File: src/rtl/tdc_measure_engine.sv
// tdc_measure_engine: start/stop TDC measurement FSM with coarse counter and fine thermometer encoding.
//   Ports: clk, rst_n (async active-low), arm, start_hit, stop_hit, start_thermo[NTAPS],
//   stop_thermo[NTAPS], meas_ready -> meas_valid, fine_start[FINE_W], fine_stop[FINE_W],
//   coarse[COARSE_W], overflow, busy.
//   Define TDC_BUBBLE_CORRECT_EN for population-count fine encoding (bubble tolerant).
module tdc_measure_engine #(
  parameter int NTAPS = 8,
  parameter int COARSE_W = 4,
  localparam int FINE_W = $clog2(NTAPS) + 1
) (
  input  logic                clk,
  input  logic                rst_n,
  input  logic                arm,
  input  logic                start_hit,
  input  logic                stop_hit,
  input  logic [NTAPS-1:0]    start_thermo,
  input  logic [NTAPS-1:0]    stop_thermo,
  input  logic                meas_ready,
  output logic                meas_valid,
  output logic [FINE_W-1:0]   fine_start,
  output logic [FINE_W-1:0]   fine_stop,
  output logic [COARSE_W-1:0] coarse,
  output logic                overflow,
  output logic                busy
);
  typedef enum logic [1:0] {IDLE, ARMED, COUNT, DONE} state_t;
  state_t state_q, state_d;
  logic [COARSE_W-1:0] cnt_q, cnt_d, coarse_q, coarse_d;
  logic [FINE_W-1:0] fine_start_q, fine_start_d, fine_stop_q, fine_stop_d;
  logic overflow_q, overflow_d, start_prev_q, stop_prev_q;
  logic start_edge, stop_edge, cnt_max;
  function automatic logic [FINE_W-1:0] enc(input logic [NTAPS-1:0] t);
    logic [FINE_W-1:0] r;
    r = '0;
`ifdef TDC_BUBBLE_CORRECT_EN
    for (int i = 0; i < NTAPS; i++) r = r + FINE_W'(t[i]);
`else
    for (int i = 0; i < NTAPS; i++) if (t[i]) r = FINE_W'(i + 1);
`endif
    return r;
  endfunction
  assign start_edge = start_hit & ~start_prev_q;
  assign stop_edge = stop_hit & ~stop_prev_q;
  assign cnt_max = &cnt_q;
  always_comb begin
    state_d = state_q;
    cnt_d = cnt_q;
    coarse_d = coarse_q;
    fine_start_d = fine_start_q;
    fine_stop_d = fine_stop_q;
    overflow_d = overflow_q;
    case (state_q)
      IDLE: state_d = arm ? ARMED : IDLE;
      ARMED: begin
        if (!arm) state_d = IDLE;
        else if (start_edge) begin
          fine_start_d = enc(start_thermo);
          cnt_d = '0;
          state_d = COUNT;
          if (stop_edge) begin
            fine_stop_d = enc(stop_thermo);
            coarse_d = '0;
            state_d = DONE;
          end
        end
      end
      COUNT: begin
        cnt_d = cnt_q + 1'b1;
        // A stop on the final count still reports its fine code, but saturates coarse.
        if (stop_edge) begin
          fine_stop_d = enc(stop_thermo);
          coarse_d = cnt_max ? '1 : cnt_q + 1'b1;
          overflow_d = cnt_max;
          state_d = DONE;
        end else if (cnt_max) begin
          fine_stop_d = '0;
          coarse_d = '1;
          overflow_d = 1'b1;
          state_d = DONE;
        end
      end
      default: if (meas_ready) begin
        overflow_d = 1'b0;
        state_d = arm ? ARMED : IDLE;
      end
    endcase
  end
  always_ff @(posedge clk or negedge rst_n) begin
    if (!rst_n) begin
      state_q <= IDLE;
      cnt_q <= '0;
      coarse_q <= '0;
      fine_start_q <= '0;
      fine_stop_q <= '0;
      overflow_q <= 1'b0;
      start_prev_q <= 1'b0;
      stop_prev_q <= 1'b0;
    end else begin
      state_q <= state_d;
      cnt_q <= cnt_d;
      coarse_q <= coarse_d;
      fine_start_q <= fine_start_d;
      fine_stop_q <= fine_stop_d;
      overflow_q <= overflow_d;
      start_prev_q <= start_hit;
      stop_prev_q <= stop_hit;
    end
  end
  assign meas_valid = state_q == DONE;
  assign busy = state_q == COUNT;
  assign fine_start = fine_start_q;
  assign fine_stop = fine_stop_q;
  assign coarse = coarse_q;
  assign overflow = overflow_q;
endmodule

File: config.mk
export PLATFORM = ihp-sg13g2
export DESIGN_NAME = tdc_measure_engine
export DESIGN_NICKNAME = d
export VERILOG_FILES = /design/src/rtl/tdc_measure_engine.sv
export SDC_FILE = /design/constraint.sdc
export NUM_CORES = 1
export LEC_CHECK = 0
export BUFFER_PORTS_ARGS = -buffer_cell sg13g2_buf_2
export CORE_MARGIN = 20
export CORE_UTILIZATION = 40
export DETAILED_ROUTE_END_ITERATION = 16
export PLACE_DENSITY_LB_ADDON = 0.3
export SLEW_MARGIN = 40
export SYNTH_ARGS = -nofsm -noshare
export SYNTH_HDL_FRONTEND = slang
export SYNTH_SLANG_ARGS = --single-unit
File: constraint.sdc
create_clock -name clk -period 2.6 [get_ports clk]
set_clock_uncertainty 0.15 [all_clocks]
set_input_delay 0.26 -clock clk [delete_from_list [all_inputs] [get_ports clk]]
set_output_delay 0.26 -clock clk [all_outputs]
set_load 0.1 [all_outputs]
==> reports/qor.yml, run 1 <==
placed_design:
  detailed_place_hpwl_mm: 3.225
  place_congestion: 0.5808
  place_area_um2: 2246
  io_buffers: 36
  dp_slack_ns: 1.250
power:
  combPwrFrac: 0.414
  pwr-share-clk: 0.088
  p_sw_frac: 0.4118
  p_per_area_nw_per_um2: 546.3
  seqPwrFrac: 0.498
  intPower_w: 0.0007521
  switchingPower_w: 0.0005265
  leakagePower_nw: 143.9
  ir_drop_mv: 4.982
setup_path:
  cp-start-kind: "register"
  arrival_ns: 1.08
  cpPeakStageDelay_ns: 0.25
  crit_path_end_kind: "primary output"
  cp_max_fo: 8
  crit_chain: "nand2b_1, buf_1, inv_1, buf_2"
  path_class: "register to primary output"
  slowest_stage: "buf_2"
  reg2reg_setup_slack_ns: 1.22
  worst_ep_required_time_ns: 2.19
cts:
  clk_pin_slew_ns: 0.06
  cts_sinks: 21
  cts_buffers: 5
  clockBufferDepth: 2
  worstSkewPairLatency_ns: 0.20
  cts_resized: 0
  htreeDepth: 2
  cts_tree: "done"
  root_buffer: "buf_2"
routing:
  first_pass_iters: 4
  wl_per_cell_um: 24.81
  drtAntennaViolNets: 0
  via_per_inst: 5.875
  drt-total-wl_mm: 3.969
  routed-via-count: 940
  drcViolationCount: 0
  initialDrtViolationCount: 44
finish:
  num_antenna_cells: 0
  fin_util: 0.5270
  drive_gt1_frac: 0.2938
  num-nets-final: 181
  final_common_cell: "buf_2"
  final_cell_area_um2: 2341
  final_cell_mix: "buf_2 (41), o21ai_1 (22), dfrbpq_1 (21), a21oi_1 (12), inv_1 (10)"
  syn2layout_area_growth_pct: 21.35
logic_synthesis:
  syn_nets: 136
  avgSynthCellArea_um2: 16.92
  ys_ff_latch: 21
  yosysWarnings: 1
  syn_inst: 114
  seq_area_frac_synth: 0.5334
  synth.distinct_cells: 26
  syn-cell-area_um2: 1929
worst_hold_path:
  hold_path_class: "input port to register"
sta:
  rsz0062_at_grt: "no"
  setup_viol: 0
  worstMarginPinSlew_ns: 0.2734
  finalMaxSlewViolations: 0
  relSlewSlack: 0.8910
  timing.final.ws_setup_ns: 1.105
  min_period_over_period: 0.5750
  period_needed_ns: 1.495
  max_freq_mhz: 668.9
  finalSetupTns_ns: 0
  fanout_violations: 0
  finalHoldViolCount: 0
die:
  start_util: 0.4342
  n_tap_cell: 0
  num_io_pins: 37
  die_h_um: 109.4
  die_w_um: 109.4
  core_area_um2: 4442
  die_area_um2: 11980
  num_rows: 17
global_route:
  grt_pass1_wl_mm: 6.422
  grt-ovfl-total: 0
  grt_pass1_vias: 1007
  grt_antenna_before_repair: 0
  grt_max_degree: 9
  grt_usage: 0.04944
outcome:
  run_status: "completed"
run:
  maxCapViolCount: 0
metal layers:
metal,routed length [um],vias up,GRT usage
Metal1,-,499,-
Metal3,1812,11,0.07683
Metal4,28,0,0
Metal5,0,-,0
Metal2,2127,430,0.1275
logic make-up (layout without fill, tap and decap cells):
kind of cell           count (synthesis)  count (layout)  synth area share
buffers and inverters                 12              58           0.04327
multiplexers                           6               6           0.05739
AO/OA/AOI/OAI                         39              39            0.1919
XOR/XNOR                               2               2           0.01505
AND/OR/NAND/NOR                       34              34            0.1590
flip-flops                            21              21            0.5334
worst paths after layout:
check | from | end | depth (start not counted)
setup / recovery | state_q[0] | busy | 4
hold / removal | arm | state_q[0] | 3
setup reg to reg | state_q[0] | coarse[2] | 6
hold reg to reg | coarse[1] | coarse[1] | 2
max in group asynchronous | rst_n | fine_stop[0] | 2
min in group asynchronous | rst_n | cnt_q[0] | 1
layout make-up:
type / instances / area [um^2]
Clock inverter: 3 / 16.33
Clock buffer: 5 / 45.36
Multi-Input combinational cell: 81 / 816.5
Timing Repair Buffer: 42 / 388.3
Fill cell: 259 / 2101
Sequential cell: 21 / 1029
Inverter: 8 / 45.36
metrics by stage:
stage | cells | hold WS, ns | power [W]
global route | 160 | 0.09096 | 0.001333
detailed placement | 150 | 0.1450 | 0.001176
floorplan | 114 | 0.1336 | 0.001056
global placement | 150 | 0.1420 | 0.001167
CTS | 159 | 0.008945 | 0.001287
finish | 160 | 0.1034 | 0.001279
worst max-delay path: cells and delay by family, from the launching register on:
| kind | cells | cell delay [ns] |
|---|---|---|
| buffers and inverters | 3 | 0.54 |
| AND/OR/NAND/NOR | 1 | 0.12 |
| flip-flops | 1 | 0.23 |
Yosys cell counts:
cell type / number / area [um^2]
nand3_1: 1 / 9.072
nand2b_1: 2 / 18.14
a22oi_1: 1 / 10.85
buf_4: 1 / 14.52
xnor2_1: 1 / 14.52
nor2b_2: 2 / 25.40
dfrbpq_1: 21 / 1029
nand2b_2: 1 / 14.52
nor4_1: 1 / 10.89
nand2_1: 5 / 36.29
and2_1: 4 / 36.29
nor3_1: 4 / 36.29
buf_1: 2 / 14.52
and3_2: 1 / 12.70
nor2b_1: 3 / 27.22
inv_1: 7 / 38.10
a21oi_1: 12 / 108.9
nor2_1: 8 / 58.06
o21ai_1: 22 / 199.6
mux2_2: 1 / 19.96
inv_2: 1 / 7.258
buf_2: 1 / 9.072
nand4_1: 2 / 21.77
a21o_1: 4 / 50.80
xor2_1: 1 / 14.52
mux2_1: 5 / 90.72
state kept, by name, indices dropped and copies added (netlist names):
name,count
cnt_q,4
coarse,4
fine_start,4
fine_stop,4
state_q,2
overflow,1
start_prev_q,1
stop_prev_q,1
power by group through the flow:
stage               Sequential (W)  Combinational [W]  Clock [W]
floorplan                 0.000933           0.000123          0
global placement          0.000640           0.000527          0
detailed placement        0.000646           0.000530          0
CTS                       0.000637           0.000534   0.000116
global route              0.000647           0.000556   0.000130
finish                    0.000636           0.000530   0.000113
what timing repair did:
action / in CTS / in global routing
setup buffers: 0 / 0
endpoints found under the hold margin: 1 / 1
hold buffers: 1 / 1
Power figures use the tool's default switching activity.
==> run 2, diff against run 1 <==
ABC_AREA = 1   (was default)
clock period = 1.4 ns   (was 2.6 ns; I/O delays follow)
==> run 2 against run 1 <==
Effect of this change: critical path depth unchanged; core utilization is 0.66 points lower; via count grew 11%; highest routed layer unchanged; total power up 110%; count of clock-buffer cells in the layout unchanged.
==> reports/qor.yml, run 2 <==
logic_synthesis:
  synthMuxAreaShare: 0  # -0.05739
  syn_nets: 169  # +24%
  synth_comb_area_leader: "simple AND/OR/NAND/NOR gates"
  avgSynthCellArea_um2: 13.68  # -19%
  yosysMostFrequentCell: "nand2_1"
  seq_area_frac_synth: 0.5117  # -0.02167
  syn-cell-area_um2: 2010  # +4.2%
  ys_top_cells_by_area: "dfrbpq_1 (51%), nand2_1 (19%), inv_1 (5.4%)"
  yosys.area_share.xor_xnor: 0  # -0.01505
  synth.distinct_cells: 16  # -38%
  synthSimpleGateAreaFrac: 0.3394  # +0.1804
  ys_ff_latch: 21  # unchanged
  yosysTopAreaCell: "dfrbpq_1"
  synth.top_cell.area_share: 0.5117  # -0.02167
  yosysWarnings: 1  # unchanged
  synth_commonest_cells: "nand2_1 (52), dfrbpq_1 (21), inv_1 (20), o21ai_1 (12)"
  synth-compound-area-share: 0.08574  # -0.1062
  synthFlopType: "dfrbpq_1"
  syn_inst: 147  # +29%
finish:
  drive_gt1_frac: 0.2626  # -0.03112
  fin_util: 0.5204  # -0.006553
  final_cell_mix: "nand2_1 (52), buf_2 (36), inv_1 (23), dfrbpq_1 (21), o21ai_1 (12)"
  final_common_cell: "nand2_1"
  final_cell_area_um2: 2498  # +6.7%
  num-nets-final: 219  # +21%
  syn2layout_area_growth_pct: 24.28
  num_antenna_cells: 0  # unchanged
cts:
  clk_pin_slew_ns: 0.04  # -0.02 ns
  cts_tree: "done"
  clockBufferDepth: 2  # unchanged
  htreeDepth: 2  # unchanged
  cts_sinks: 21  # unchanged
  root_buffer: "buf_4"
  cts_setup_buffers: 0  # unchanged
  cts_buffers: 5  # unchanged
  worstSkewPairLatency_ns: 0.19  # about the same
placed_design:
  detailed_place_hpwl_mm: 3.197  # -0.87%
  place_congestion: 0.5749  # -1.0%
  dp_slack_ns: 0.2038  # -1.046 ns
  place_area_um2: 2373  # +5.7%
  io_buffers: 36  # unchanged
setup_path:
  slowest_stage: "buf_2"
  path_class: "register to primary output"
  crit_path_end_kind: "primary output"
  r2r_cells: 7  # +1
  cpPeakStageDelay_ns: 0.26  # about the same
  crit_chain: "nand2_2, inv_2, buf_1, buf_2"
  worst_ep_required_time_ns: 1.11  # -1.08 ns
  cp-start-kind: "register"
  arrival_ns: 0.98  # -0.10 ns
  path_depth: 4  # unchanged
  reg2reg_setup_slack_ns: 0.23  # -0.99 ns
  crit_family: "buffers and inverters"
  cp_max_fo: 8  # unchanged
  cp_num_buf_inv: 3  # unchanged
global_route:
  grt_pass1_wl_mm: 6.494  # +1.1%
  grt_max_degree: 9  # unchanged
  grt_pass1_vias: 1121  # +11%
  grt-ovfl-total: 0  # unchanged
  grt_antenna_before_repair: 0  # unchanged
  grt_usage: 0.04877  # -0.0006673
die:
  die_area_um2: 12300  # +2.7%
  num_rows: 18  # +1
  start_util: 0.4187  # -0.01549
  die_w_um: 110.9  # +1.3%
  core_area_um2: 4801  # +8.1%
  die_h_um: 110.9  # +1.3%
  num_io_pins: 37  # unchanged
  n_tap_cell: 0  # unchanged
power:
  seqPwrFrac: 0.448  # -0.050
  intPower_w: 0.001561  # +110%
  ir_drop_mv: 5.626  # +13%
  p_sw_frac: 0.4224  # +0.01069
  combPwrFrac: 0.452  # +0.038
  leakagePower_nw: 151.1  # +5.0%
  pwr-share-clk: 0.100  # +0.012
  p_per_area_nw_per_um2: 1082  # +98%
  switchingPower_w: 0.001142  # +120%
sta:
  whs_ns: 0.01888  # -0.08447 ns
  finalSetupTns_ns: 0  # unchanged
  relSlewSlack: 0.9037  # +0.01273
  timing.final.ws_setup_ns: 0.1332  # -0.9718 ns
  fanout_violations: 0  # unchanged
  setup_viol: 0  # unchanged
  worstMarginPinSlew_ns: 0.2415  # -0.03191 ns
  finalHoldViolCount: 0  # unchanged
  rsz0062_at_grt: "no"
  period_needed_ns: 1.267
  max_freq_mhz: 789.4
  min_period_over_period: 0.9049
  finalMaxSlewViolations: 0  # unchanged
routing:
  wl_metal2_mm: 2.074  # -2.5%
  drt-total-wl_mm: 3.932  # -0.93%
  initialDrtViolationCount: 53  # +20%
  dr_wl_metal3_mm: 1.742  # -3.9%
  routed-wl-metal4_um: 115  # +310%
  drtAntennaViolNets: 0  # unchanged
  routed-via-count: 1043  # +11%
  wl_per_cell_um: 19.86  # -20%
  via_per_inst: 5.268  # -10%
  drcViolationCount: 0  # unchanged
  first_pass_iters: 4  # unchanged
run:
  maxCapViolCount: 0  # unchanged
worst_hold_path:
  hold_path_class: "input port to register"
  whs_path_depth: 3  # unchanged
outcome:
  run_status: "completed"
==> run 2: metrics by stage <==
stage / cells / power (W)
floorplan: 147 / 0.002170
CTS: 198 / 0.002724
finish: 198 / 0.002703
global route: 198 / 0.002846
global placement: 188 / 0.002426
detailed placement: 188 / 0.002442
==> run 2: cells by family after synthesis <==
kind of cell,after synthesis
AO/OA/AOI/OAI,19
AND/OR/NAND/NOR,85
buffers and inverters,22
flip-flops,21
==> run 2: tightest hold or removal path: cells and delay by family <==
kind / cells / cell delay (ns)
AOI/OAI and AO/OA: 1 / 0.05
and+or+nand+nor: 1 / 0.06
buffers and inverters: 1 / 0.05
==> run 2: routing by layer <==
metal   track usage  share of wire  vias to the layer above
Metal1            -              -                      577
Metal2       0.1249           0.53                      445
Metal4            0          0.029                        0
Metal3      0.07654           0.44                       21
Metal5            0              0                        -
==> run 2: power by group through the flow <==
stage,clock [W],sequential [W],combinational (W)
6_report,0.000271,0.00121,0.00122
3_3_place_gp,0,0.00122,0.00121
3_5_place_dp,0,0.00122,0.00122
5_1_grt,0.000302,0.00123,0.00132
4_1_cts,0.000279,0.00121,0.00123
2_1_floorplan,0,0.00170,0.000466
==> run 2: worst paths after layout <==
path	start	endpoint
max	state_q[1]	busy
min	start_thermo[7]	fine_start[3]
max reg2reg	cnt_q[1]	fine_stop[1]
min reg2reg	fine_stop[2]	fine_stop[2]
max in group asynchronous	rst_n	coarse[3]
min in group asynchronous	rst_n	overflow
==> run 2: final cells by class <==
type | count | area (um^2)
fillers | 312 | 2302
flip-flops and latches | 21 | 1029
multi-input cells | 104 | 858.2
repair buffers | 43 | 395.5
inverters | 22 | 127.0
clock buffers | 5 | 72.58
clock inverters | 3 | 16.33
==> run 2: timing repair <==
action	in CTS	in global routing
hold buffers	2	0
endpoints found under the hold margin	2	0
setup endpoints to repair	0	8
resized for setup	0	1
==> run 3, diff against run 2 <==
PLACE_DENSITY_LB_ADDON = default   (was 0.3)
==> run 3 against run 2 <==
Effect of this change: wire length is 1.2% lower; core utilization stayed put; critical path depth stayed put; non-clock buffer count stayed put; sequential power hardly changed; count of clock-buffer cells in the layout stayed put; sequential share of layout area stayed put; total power hardly changed; largest cell class unchanged; largest power group unchanged; highest routed layer unchanged.
==> reports/qor.yml, run 3 (synthesis gave the netlist of run 2 again) <==
outcome:
  run_status: "completed"
die:
  num_rows: 18  # unchanged
  die_h_um: 110.9  # unchanged
  die_w_um: 110.9  # unchanged
  start_util: 0.4187  # unchanged
  n_tap_cell: 0  # unchanged
  core_area_um2: 4801  # unchanged
  num_io_pins: 37  # unchanged
  die_area_um2: 12300  # unchanged
global_route:
  grt_use_metal2: 0.1213  # -0.003557
  metal4_usage: 0.003953  # +0.003953
  grt_usage: 0.04751  # -0.001268
  grt_pass1_wl_mm: 6.372  # -1.9%
  grt_pass1_vias: 1087  # -3.0%
  use_metal3: 0.07185  # -0.004692
  grt_max_degree: 9  # unchanged
  gr-max-usage-layer: "Metal2"
  grt_antenna_before_repair: 0  # unchanged
  grt-ovfl-total: 0  # unchanged
placed_design:
  dp_cells: 188  # unchanged
  place_congestion: 0.5466  # -4.9%
  detailed_place_hpwl_mm: 3.178  # -0.60%
  io_buffers: 36  # unchanged
  dp_slack_ns: 0.1957  # -0.008097 ns
finish:
  fin_util: 0.5204  # unchanged
  final_common_cell: "nand2_1"
  multiInputGateArea_um2: 858.2  # unchanged
  seqCellArea_um2: 1029  # unchanged
  num-fill-cells: 293  # -6.1%
  num-nets-final: 219  # unchanged
  final_cell_mix: "nand2_1 (52), buf_2 (36), inv_1 (23), dfrbpq_1 (21), o21ai_1 (12)"
  syn2layout_area_growth_pct: 24.28  # unchanged
  drive_gt1_frac: 0.2626  # unchanged
  num_antenna_cells: 0  # unchanged
  fin_cells: 198  # unchanged
sta:
  fanout_violations: 0  # unchanged
  timing.final.ws_setup_ns: 0.1121  # -0.02110 ns
  setup_viol: 0  # unchanged
  period_needed_ns: 1.288  # +0.02110 ns
  finalMaxSlewViolations: 0  # unchanged
  max_freq_mhz: 776.4  # -1.6%
  finalHoldViolCount: 0  # unchanged
  relSlewSlack: 0.9126  # +0.008889
  rsz0062_at_grt: "no"
  min_period_over_period: 0.9199  # +0.01507
  finalSetupTns_ns: 0  # unchanged
  worstMarginPinSlew_ns: 0.2192  # -0.02229 ns
routing:
  wl_per_cell_um: 19.62  # -1.2%
  first_pass_iters: 4  # unchanged
  via_per_inst: 5.253  # -0.29%
  routed-via-count: 1040  # -0.29%
  drcViolationCount: 0  # unchanged
  drt-total-wl_mm: 3.884  # -1.2%
  initialDrtViolationCount: 53  # unchanged
  drtAntennaViolNets: 0  # unchanged
cts:
  root_buffer: "buf_4"
  cts_sinks: 21  # unchanged
  worstSkewPairLatency_ns: 0.19  # about the same
  cts_tree: "done"
  clockBufferDepth: 2  # unchanged
  cts_buffers: 5  # unchanged
  htreeDepth: 2  # unchanged
  clk_pin_slew_ns: 0.04  # about the same
setup_path:
  path_class: "register to primary output"
  worst_ep_required_time_ns: 1.11  # about the same
  arrival_ns: 1.00  # +0.02 ns
  cp_max_fo: 8  # unchanged
  cp-start-kind: "register"
  crit_path_end_kind: "primary output"
power:
  p_sw_frac: 0.4225  # about the same
  p_per_area_nw_per_um2: 1082  # about the same
  total_power_w: 0.002703  # about the same
  combPwrFrac: 0.452  # about the same
  intPower_w: 0.001561  # about the same
  switchingPower_w: 0.001142  # about the same
  pwr-share-clk: 0.101  # about the same
  ir_drop_mv: 14.03  # +150%
  seqPwrFrac: 0.447  # about the same
  leakagePower_nw: 153.5  # +1.6%
worst_hold_path:
  hold_path_class: "input port to register"
run:
  maxCapViolCount: 0  # unchanged
[run 3: cell counts in the layout (fill, tap and decap cells not counted)]
Identical to the previous run, type by type.
[run 3: final cells by class]
type / count / share of cell area
Timing Repair Buffer: 43 / 0.1583
Sequential cell: 21 / 0.4118
Clock buffer: 5 / 0.02905
Clock inverter: 3 / 0.006536
Multi-Input combinational cell: 104 / 0.3435
Inverter: 22 / 0.05084
[run 3: power groups by stage]
stage	registers, W	clock network (W)	logic, W
floorplan	0.00170	0	0.000466
global placement	0.00121	0	0.00121
detailed placement	0.00122	0	0.00122
CTS	0.00121	0.000283	0.00123
global route	0.00123	0.000305	0.00131
finish	0.00121	0.000272	0.00122
[run 3: final timing paths]
| path | startpoint | end | slack [ns] | depth (start not counted) |
|---|---|---|---|---|
| setup / recovery | state_q[1] | busy | 0.11 | 4 |
| hold / removal | start_thermo[7] | fine_start[3] | 0.02 | 3 |
| hold reg to reg | fine_stop[3] | fine_stop[3] | 0.14 | 2 |
| setup reg to reg | state_q[1] | coarse[2] | 0.24 | 8 |
| min in group asynchronous | rst_n | overflow | 0.05 | 1 |
| max in group asynchronous | rst_n | coarse[3] | 0.77 | 2 |
[run 3: repair_timing]
item | 4_1_cts | 5_1_grt
resized for setup | 0 | 1
endpoints found under the hold margin | 2 | 0
setup buffers | 0 | 0
endpoints found under the setup margin | 0 | 5
hold buffers | 2 | 0
[run 3: layer usage]
layer | vias to the layer above | wire length [um]
Metal1 | 576 | -
Metal2 | 449 | 2156
Metal3 | 15 | 1589
Metal4 | 0 | 139
Metal5 | - | 0
[run 3: stage by stage]
step / hold slack, ns / instance area, um^2
global route: 0.02526 / 2498
finish: 0.01729 / 2498
detailed placement: 0.08860 / 2373
floorplan: 0.02223 / 2010
CTS: 0.008054 / 2495
global placement: 0.08825 / 2373
[run 3: worst max-delay path, stage by stage, from the launching register on]
cell and delay (ns):
dfrbpq_1 0.24, nand2_2 0.13, inv_2 0.04, buf_1 0.15, buf_2 0.25
